File: config.mk
export PLATFORM = asap7
export DESIGN_NAME = seq_divider_module_flat
export DESIGN_NICKNAME = d
export VERILOG_FILES = /design/src/rtl/seq_divider_module_if.sv /design/src/rtl/seq_divider_module.sv /design/src/flat_wrapper.sv
export SDC_FILE = /design/constraint.sdc
export NUM_CORES = 1
export LEC_CHECK = 0
export ABC_AREA = 1
export BUFFER_PORTS_ARGS = -buffer_cell BUFx4_ASAP7_75t_R
export CAP_MARGIN = 20
export CORE_UTILIZATION = 40
export CORNER = BC
export DETAILED_ROUTE_END_ITERATION = 16
export PLACE_DENSITY = 0.63
export SYNTH_ARGS = -nofsm -noshare
export SYNTH_HDL_FRONTEND = slang
export SYNTH_SLANG_ARGS = --single-unit
File: constraint.sdc
# times in ps, capacitances in fF
create_clock -name clk -period 290 [get_ports clk]
set_input_delay 58 -clock clk [delete_from_list [all_inputs] [get_ports clk]]
set_output_delay 58 -clock clk [all_outputs]
set_load 2 [all_outputs]
File: src/rtl/seq_divider_module_if.sv
// ---------------------------------------------------------------------------
// seq_divider_module_if
//
// Purpose: bundles the start/done handshake and the operand/result bus of the
// sequential restoring divider so that the controller and the divider share
// one connection object.
//
// Signals:
//   start        controller -> divider  request a division (seen only in IDLE)
//   dividend     controller -> divider  unsigned dividend, width bits
//   divisor      controller -> divider  unsigned divisor, width bits
//   busy         divider -> controller  high while the divider is iterating
//   done         divider -> controller  one-cycle pulse, results valid
//   quotient     divider -> controller  unsigned quotient, width bits
//   remainder    divider -> controller  unsigned remainder, width bits
//   div_by_zero  divider -> controller  captured divisor was zero
//
// Modports:
//   master  the controller side (drives start and operands)
//   slave   the divider side (drives status and results)
// ---------------------------------------------------------------------------
interface seq_divider_module_if #(
   parameter int width = 4
) ();

   logic             start;
   logic [width-1:0] dividend;
   logic [width-1:0] divisor;
   logic             busy;
   logic             done;
   logic [width-1:0] quotient;
   logic [width-1:0] remainder;
   logic             div_by_zero;

   modport master (
      output start, dividend, divisor,
      input  busy, done, quotient, remainder, div_by_zero
   );

   modport slave (
      input  start, dividend, divisor,
      output busy, done, quotient, remainder, div_by_zero
   );

endinterface

File: src/rtl/seq_divider_module.sv
// ---------------------------------------------------------------------------
// seq_divider_module
//
// Purpose: sequential restoring unsigned divider producing one quotient bit
// per clock. Each iteration shifts {R,Q} left, trial-subtracts the divisor
// from the partial remainder and keeps or restores the result depending on
// its sign. A zero divisor short-circuits straight to the result cycle.
//
// Parameters:
//   width   operand / quotient / remainder width in bits (2 to 16)
//
// Ports:
//   clk     rising-edge clock for all state
//   rst     synchronous, active-high reset
//   bus     seq_divider_module_if slave modport:
//             start, dividend, divisor           (inputs)
//             busy, done, quotient, remainder,
//             div_by_zero                        (registered outputs)
// ---------------------------------------------------------------------------
module seq_divider_module #(
   parameter int width = 4
) (
   input logic                  clk,
   input logic                  rst,
   seq_divider_module_if.slave  bus
);

   localparam int CountWidth = $clog2(width + 1);

   typedef enum logic [1:0] {
      IDLE,
      CALC,
      DONE
   } state_t;

   state_t                state_q;
   logic [CountWidth-1:0] count_q;
   logic [width-1:0]      qReg_q;
   logic [width-1:0]      divisor_q;
   logic [width-1:0]      partRem_q;
   logic                  busy_q;
   logic                  done_q;
   logic [width-1:0]      quotient_q;
   logic [width-1:0]      remainder_q;
   logic                  divZero_q;

   logic [width:0]        remShift;
   logic [width:0]        trial;
   logic [width-1:0]      partRem_d;
   logic [width-1:0]      qReg_d;

   // One restoring step. The partial remainder is always below the divisor,
   // so only width bits are stored; the shifted value needs width+1 bits.
   // When the trial difference is negative the shifted remainder is still
   // below the divisor, so its top bit is zero and dropping it loses nothing.
   // When the difference is non-negative it is below the divisor as well.
   always_comb begin
      remShift  = {partRem_q, qReg_q[width-1]};
      trial     = remShift - {1'b0, divisor_q};
      partRem_d = remShift[width-1:0];
      qReg_d    = {qReg_q[width-2:0], 1'b0};
      if (!trial[width]) begin
         partRem_d = trial[width-1:0];
         qReg_d    = {qReg_q[width-2:0], 1'b1};
      end
   end

   // Control FSM and all registered state. Outputs are registered here so
   // busy and done come straight from flops. The quotient and remainder
   // outputs are loaded from the final iteration's next values on the same
   // edge that enters DONE, which makes them valid in the done cycle. They
   // keep their value otherwise, so the controller can read them later.
   always_ff @(posedge clk) begin
      if (rst) begin
         state_q     <= IDLE;
         count_q     <= '0;
         qReg_q      <= '0;
         divisor_q   <= '0;
         partRem_q   <= '0;
         busy_q      <= 1'b0;
         done_q      <= 1'b0;
         quotient_q  <= '0;
         remainder_q <= '0;
         divZero_q   <= 1'b0;
      end else begin
         case (state_q)
            IDLE: begin
               done_q <= 1'b0;
               if (bus.start) begin
                  qReg_q    <= bus.dividend;
                  divisor_q <= bus.divisor;
                  partRem_q <= '0;
                  divZero_q <= 1'b0;
                  if (bus.divisor != '0) begin
                     count_q <= CountWidth'(width);
                     busy_q  <= 1'b1;
                     state_q <= CALC;
                  end else begin
                     divZero_q   <= 1'b1;
                     quotient_q  <= '1;
                     remainder_q <= bus.dividend;
                     done_q      <= 1'b1;
                     state_q     <= DONE;
                  end
               end
            end

            CALC: begin
               partRem_q <= partRem_d;
               qReg_q    <= qReg_d;
               count_q   <= count_q - CountWidth'(1);
               if (count_q == CountWidth'(1)) begin
                  busy_q      <= 1'b0;
                  done_q      <= 1'b1;
                  quotient_q  <= qReg_d;
                  remainder_q <= partRem_d;
                  state_q     <= DONE;
               end
            end

            DONE: begin
               done_q  <= 1'b0;
               state_q <= IDLE;
            end

            default: begin
               busy_q  <= 1'b0;
               done_q  <= 1'b0;
               state_q <= IDLE;
            end
         endcase
      end
   end

   assign bus.busy        = busy_q;
   assign bus.done        = done_q;
   assign bus.quotient    = quotient_q;
   assign bus.remainder   = remainder_q;
   assign bus.div_by_zero = divZero_q;

endmodule
File: src/flat_wrapper.sv
// flat-port wrapper written by rule: the top's interface ports become plain ports
module seq_divider_module_flat 
#(
   parameter int width = 4
)
  (clk, rst, bus_start, bus_dividend, bus_divisor, bus_busy, bus_done, bus_quotient, bus_remainder, bus_div_by_zero);
  seq_divider_module_if #(.width(width)) bus_i ();
  input logic clk;
  input logic rst;
  input wire logic [$bits(bus_i.start)-1:0] bus_start;
  input wire logic [$bits(bus_i.dividend)-1:0] bus_dividend;
  input wire logic [$bits(bus_i.divisor)-1:0] bus_divisor;
  output wire logic [$bits(bus_i.busy)-1:0] bus_busy;
  output wire logic [$bits(bus_i.done)-1:0] bus_done;
  output wire logic [$bits(bus_i.quotient)-1:0] bus_quotient;
  output wire logic [$bits(bus_i.remainder)-1:0] bus_remainder;
  output wire logic [$bits(bus_i.div_by_zero)-1:0] bus_div_by_zero;
  assign bus_i.start = bus_start;
  assign bus_i.dividend = bus_dividend;
  assign bus_i.divisor = bus_divisor;
  assign bus_busy = bus_i.busy;
  assign bus_done = bus_i.done;
  assign bus_quotient = bus_i.quotient;
  assign bus_remainder = bus_i.remainder;
  assign bus_div_by_zero = bus_i.div_by_zero;
  seq_divider_module #(.width(width)) u_core (.clk(clk), .rst(rst), .bus(bus_i));
endmodule
==> flow_summary.json, run 1 <==
{
  "start_kind": "register",
  "die_h_um": 9.57,
  "worstSetupEndpointType": "register",
  "comb_power_share": 0.372,
  "pwr-share-clk": 0.164,
  "detailed_place.area_um2": 26.3,
  "internal_power_uw": 249,
  "area_delta_synth_final_pct": 16.1,
  "cts_tree": "built",
  "final_area_um2": 26.6,
  "ir_worst_vdd_mv": 2.77,
  "ios": 22,
  "clock_latency_ps": 39,
  "drc": 0,
  "yosysTopAreaCellShare": 0.356,
  "tightestPinTransition_ps": 113,
  "drv_cap": 0,
  "clkSlewWorstSetupHoldPaths_ps": 38,
  "overflow": 0,
  "dpl.hpwl_um": 305,
  "numClockSinks": 28,
  "fin_nets": 226,
  "status": "finished, final reports clean",
  "critPathMaxStageDelay_ps": 56,
  "hold_viol": 0,
  "regToRegSetupSlack_ps": 65,
  "globalplace.congestion": 0.511,
  "r2r_end": "u_core.bus.remainder[1]",
  "ant_nets": 0,
  "dieArea_um2": 91.6,
  "fmax_mhz": 4450,
  "min_to": "u_core.state_q[0]",
  "powerDensity_nw_per_um2": 14600,
  "ys_warn_count": 1,
  "synth_fp_nets": 203,
  "period_share": 0.775,
  "hold_class": "input pin to register",
  "cts_hold_buf": 0,
  "r2r_start": "u_core.state_q[0]",
  "yosys.area.top_type": "DFFHQNx1",
  "multiInputGateArea_um2": 12.5,
  "p_sw_uw": 139,
  "finalSetupTns_ps": 0,
  "pwr-share-seq": 0.464,
  "hp-start": "rst",
  "r2r_cells": 8,
  "vias_per_cell": 5.71,
  "cp_data_required_time_ps": 319,
  "cp_top_family": "buffers and inverters",
  "syn-cell-area_um2": 22.9,
  "drt_iter0_drc": 46,
  "die_w_um": 9.57,
  "grt_pass1_wl_um": 642,
  "synth.area.top_cells": "DFFHQNx1 36%, AOI21x1 11%, INVx1 7.1%, NAND2x1 5.7%, OAI21x1 5.1%",
  "rows": 27,
  "first_pass_iters": 2,
  "path_buf_inv": 3,
  "initial_core_util": 0.419,
  "grt_max_degree": 19,
  "swShare": 0.358,
  "p_total_uw": 388,
  "cts_buffers": 3,
  "vias": 1518,
  "insertedDiodeCount": 0,
  "setup_viol": 0,
  "avgSynthCellArea_um2": 0.121,
  "fill_cells": 308,
  "slowest_stage": "DFFHQNx1",
  "seq_area_um2": 8.16,
  "drv_slew": 0,
  "post-cts-setup-buffers": 0,
  "power_leakage_uw": 0.0156,
  "dp_cells": 262,
  "rsz0062_at_grt": "false",
  "ys_types": 29,
  "syn-instance-count": 190,
  "port-buffer-count": 21,
  "cp_max_fo": 12,
  "cp_common_cell": "INVx4",
  "grt_pass1_vias": 1428,
  "synth_seq_area_share": 0.356,
  "fin_util": 0.487,
  "core-area_um2": 54.7,
  "clock_path_buffers": 2,
  "grt.total_usage": 0.0557,
  "period_needed_ps": 225,
  "skew_ps": 4.09,
  "h-tree-depth": 1,
  "ys_ff_latch": 28,
  "crit_chain": "INVx4 -> NAND2x2 -> INVx4 -> NOR2x2 -> AOI211x1 -> BUFx3 -> OA21x2 -> AOI21x1",
  "slew_headroom": 0.647,
  "criticalPathCategory": "register to register",
  "cts.repair.resized": 0,
  "root_buffer": "BUFx2",
  "fin_cells": 266,
  "drt_wl_total_um": 379,
  "min_path_cells": 2,
  "crit_arrival_ps": 253,
  "drive_gt1_frac": 0.302,
  "wire_per_inst_um": 1.42
}
[sequential cells by signal, indices dropped and copies added, names as in the netlist]
name,count
u_core.count_q,3
u_core.state_q,2
u_core.bus.remainder,4
u_core.divisor_q,4
u_core.bus.busy,1
u_core.bus.done,1
u_core.qReg_q,4
u_core.bus.div_by_zero,1
u_core.partRem_q,4
u_core.bus.quotient,4
[worst max path at each step]
stage	start	end	slack, ps	cells after the start
after floorplan	u_core.qReg_q[3]	u_core.qReg_q[0]	80	9
after global placement	u_core.state_q[0]	u_core.bus.done	68	8
after detailed placement	u_core.state_q[0]	u_core.bus.done	67	8
after CTS	u_core.state_q[0]	u_core.bus.remainder[1]	66	8
after global routing	u_core.state_q[1]	u_core.bus.remainder[1]	53	7
final	u_core.state_q[0]	u_core.bus.remainder[1]	65	8
[layout make-up]
type	instances	share of cell area
inverters	40	0.0696
multi-input cells	118	0.470
well taps	54	0.0591
clock buffers	3	0.00821
repair buffers	22	0.0838
flip-flops and latches	28	0.307
clock inverters	1	0.00274
[power by group through the flow]
stage	Sequential, uW	Clock (uW)	Combinational, uW
floorplan	185	0	122
global placement	186	0	145
detailed placement	186	0	145
CTS	180	64.6	146
global route	182	68.1	152
finish	180	63.6	144
[through the flow]
step / setup WS [ps] / hold WS, ps
2_1_floorplan: 79.5 / 35.1
3_3_place_gp: 67.7 / 36.7
3_5_place_dp: 67.0 / 36.4
4_1_cts: 65.5 / 32.6
5_1_grt: 52.7 / 31.7
6_report: 65.2 / 32.3
[cell usage in the layout, fill, tap and decap left out]
cell and count:
AO21x1 9, OA211x2 3, OR5x1 2, OA21x2 11, AND4x1 1, OAI21x1 10, OR2x2 1, AO32x1 3
AO21x2 1, BUFx4 21, AND3x1 4, XOR2x2 3, BUFx2 3, NAND2x2 1, BUFx3 1, OR4x1 1
NAND2x1 15, INVx3 1, INVx1 37, AOI21x1 22, INVx4 2, NOR2x2 2, AOI211x1 1, DFFHQNx1 28
NOR2x1 13, FAx1 2, INVx2 1, OR4x2 1, XNOR2x2 1, AND2x2 11
[cells by family after synthesis]
group	Yosys count	synth area share
AOI/OAI and AO/OA	60	0.289
and+or+nand+nor	52	0.211
buffers and inverters	44	0.0985
DFF	28	0.356
xor gates and xnor gates	4	0.0280
adders and majority gates	2	0.0178
[Yosys cell counts (all sizes together)]
cell type,instances
OR4,2
AND4,1
OA211,3
AO32,3
NOR2,15
OA21,11
AND3,4
DFFHQN,28
XOR2,3
XNOR2,1
NAND2,16
OR2,1
OAI21,10
FA,2
INV,40
BUF,4
AO21,10
AOI21,22
OR5,2
AND2,11
AOI211,1
[metal layers]
metal / GRT usage / routed length (um) / up-vias
M4: 0.0170 / 24 / 11
M2: 0.139 / 176 / 814
M6: 0 / 0 / 0
M3: 0.0979 / 166 / 42
M5: 0.0192 / 11 / 0
M1: - / - / 651
M7: 0 / 0 / -
Note: power is estimated with default switching activity, not from simulation.
==> run 2: changes to the inputs <==
==> constraint.sdc (replaced) <==
# times in ps, capacitances in fF
create_clock -name clk -period 212 [get_ports clk]
set_input_delay 42.4 -clock clk [delete_from_list [all_inputs] [get_ports clk]]
set_output_delay 42.4 -clock clk [all_outputs]
set_load 2 [all_outputs]
==> run 2 against run 1 <==
Effect of this change:
- count of clock-buffer cells in the layout up 1
- critical path type unchanged
- core utilization up 1.2 points
- global-route usage up 0.10 points
- combinational power up 43%
- non-clock buffer count up 7
- via count up 0.26%
- first-iteration DRC count down 74%
- cell area up 2.5%
- highest routed layer unchanged
- hold slack worse by 13 ps
- power up 40%
- sequential share of layout area down 0.74 points
==> flow_summary.json, run 2 (synthesis results as in run 1) <==
{
  "clock_latency_ps": 38,
  "p_sw_uw": 189,
  "criticalPathCategory": "register to register",
  "powerDensity_nw_per_um2": 19900,
  "worstSetupEndpointType": "register",
  "wl_m3_um": 178,
  "pre_cts_ws_ps": 6.15,
  "drc": 0,
  "vias_per_cell": 5.58,
  "drv_cap": 0,
  "grt_max_degree": 16,
  "hold_class": "input pin to register",
  "vias": 1522,
  "insertedDiodeCount": 0,
  "cp_top_family": "compound AO/OA/AOI/OAI gates",
  "m2_length_um": 169,
  "final_common_cell": "INVx1",
  "grt_pass1_wl_um": 648,
  "top_layer": "M5",
  "period_needed_ps": 207,
  "setup_viol": 0,
  "ant_nets": 0,
  "h-tree-depth": 1,
  "fin_nets": 233,
  "cts.repair.resized": 0,
  "min_path_cells": 2,
  "cts_hold_buf": 0,
  "hold_viol": 0,
  "fin_ws_ps": 4.52,
  "drt_iter0_drc": 12,
  "rows": 27,
  "comb_power_share": 0.379,
  "r2r_cells": 11,
  "cts_tree": "built",
  "die_h_um": 9.57,
  "period_share": 0.979,
  "path_depth": 11,
  "pwr-share-seq": 0.452,
  "drive_gt1_frac": 0.324,
  "cts_buffers": 3,
  "globalplace.congestion": 0.512,
  "numClockSinks": 28,
  "swShare": 0.346,
  "core-area_um2": 54.7,
  "skew_ps": 2.72,
  "clkSlewWorstSetupHoldPaths_ps": 35,
  "grt_pass1_vias": 1467,
  "cp_max_fo": 5,
  "port-buffer-count": 21,
  "slew_headroom": 0.855,
  "dpl.hpwl_um": 322,
  "post-cts-setup-buffers": 0,
  "dieArea_um2": 91.6,
  "final_area_um2": 27.3,
  "ios": 22,
  "rsz0062_at_grt": "true",
  "wl_m4_um": 26,
  "tightestPinTransition_ps": 46.4,
  "start_kind": "register",
  "internal_power_uw": 356,
  "grt.total_usage": 0.0568,
  "overflow": 0,
  "ir_worst_vdd_mv": 4.28,
  "root_buffer": "BUFx2",
  "pwr-share-clk": 0.169,
  "critPathMaxStageDelay_ps": 43,
  "cp_data_required_time_ps": 241,
  "slowest_stage": "DFFHQNx1",
  "die_w_um": 9.57,
  "wire_per_inst_um": 1.41,
  "first_pass_iters": 2,
  "crit_arrival_ps": 236,
  "status": "finished, final reports clean",
  "crit_chain": "INVx1 -> NOR2x1 -> FAx1 -> INVx1 -> OAI21x1 -> INVx1 -> OAI21x1 -> NAND2x1 -> AOI21x1 -> OAI21x1 -> AOI21x1",
  "power_leakage_uw": 0.0162,
  "initial_core_util": 0.419,
  "area_delta_synth_final_pct": 18.9,
  "drt_wl_total_um": 386,
  "detailed_place.area_um2": 26.9,
  "final_cell_mix": "37 x INVx1, 28 x DFFHQNx1, 22 x AOI21x1",
  "path_buf_inv": 3,
  "fmax_mhz": 4820,
  "clock_path_buffers": 2,
  "drv_slew": 0
}
==> run 2: cell types whose count changed in the layout (fill, tap and decap cells not counted) <==
cell    change
BUFx3       +7
BUFx4f      +1
INVx3       -1
==> run 2: stage by stage <==
stage	total power (uW)	setup TNS [ps]	hold slack [ps]	util	instances
2_1_floorplan	419	0	35.1	-	190
4_1_cts	548	0	19.0	0.499	273
6_report	544	0	19.0	0.499	273
3_5_place_dp	461	0	37.0	0.492	269
3_3_place_gp	460	0	36.5	0.492	269
5_1_grt	562	-49.0	18.2	0.499	273
==> run 2: worst register-to-register path, stage by stage, from the launching register on <==
cell and delay [ps]:
DFFHQNx1 43, INVx1 12, NOR2x1 11, FAx1 27, INVx1 12, OAI21x1 13
INVx1 10, OAI21x1 14, NAND2x1 19, AOI21x1 14, OAI21x1 13, AOI21x1 11
==> run 2: power groups by stage <==
stage	Clock, uW	Sequential, uW	Combinational, uW
2_1_floorplan	0	253	167
3_3_place_gp	0	254	207
3_5_place_dp	0	254	207
4_1_cts	94.0	246	208
5_1_grt	99.0	247	216
6_report	91.9	246	206
==> run 2: layout make-up <==
type                    instances  area, um^2
well taps                      54        1.57
repair buffers                 29        2.84
inverters                      40        1.85
clock buffers                   4       0.335
flip-flops and latches         28        8.16
multi-input cells             118        12.5
fillers                       310        27.4
==> run 2: path summary, 6_finish.rpt <==
| check | start | end | slack (ps) |
|---|---|---|---|
| setup / recovery | u_core.qReg_q[3] | u_core.partRem_q[2] | 5 |
| hold / removal | rst | u_core.state_q[0] | 19 |
| setup reg to reg | u_core.qReg_q[3] | u_core.partRem_q[2] | 5 |
| hold reg to reg | u_core.bus.busy | u_core.bus.busy | 39 |
==> run 2: metal layers <==
metal | GRT usage | up-vias
M6 | 0 | 0
M4 | 0.0161 | 11
M3 | 0.107 | 55
M5 | 0.0187 | 0
M2 | 0.135 | 791
M1 | - | 665
M7 | 0 | -
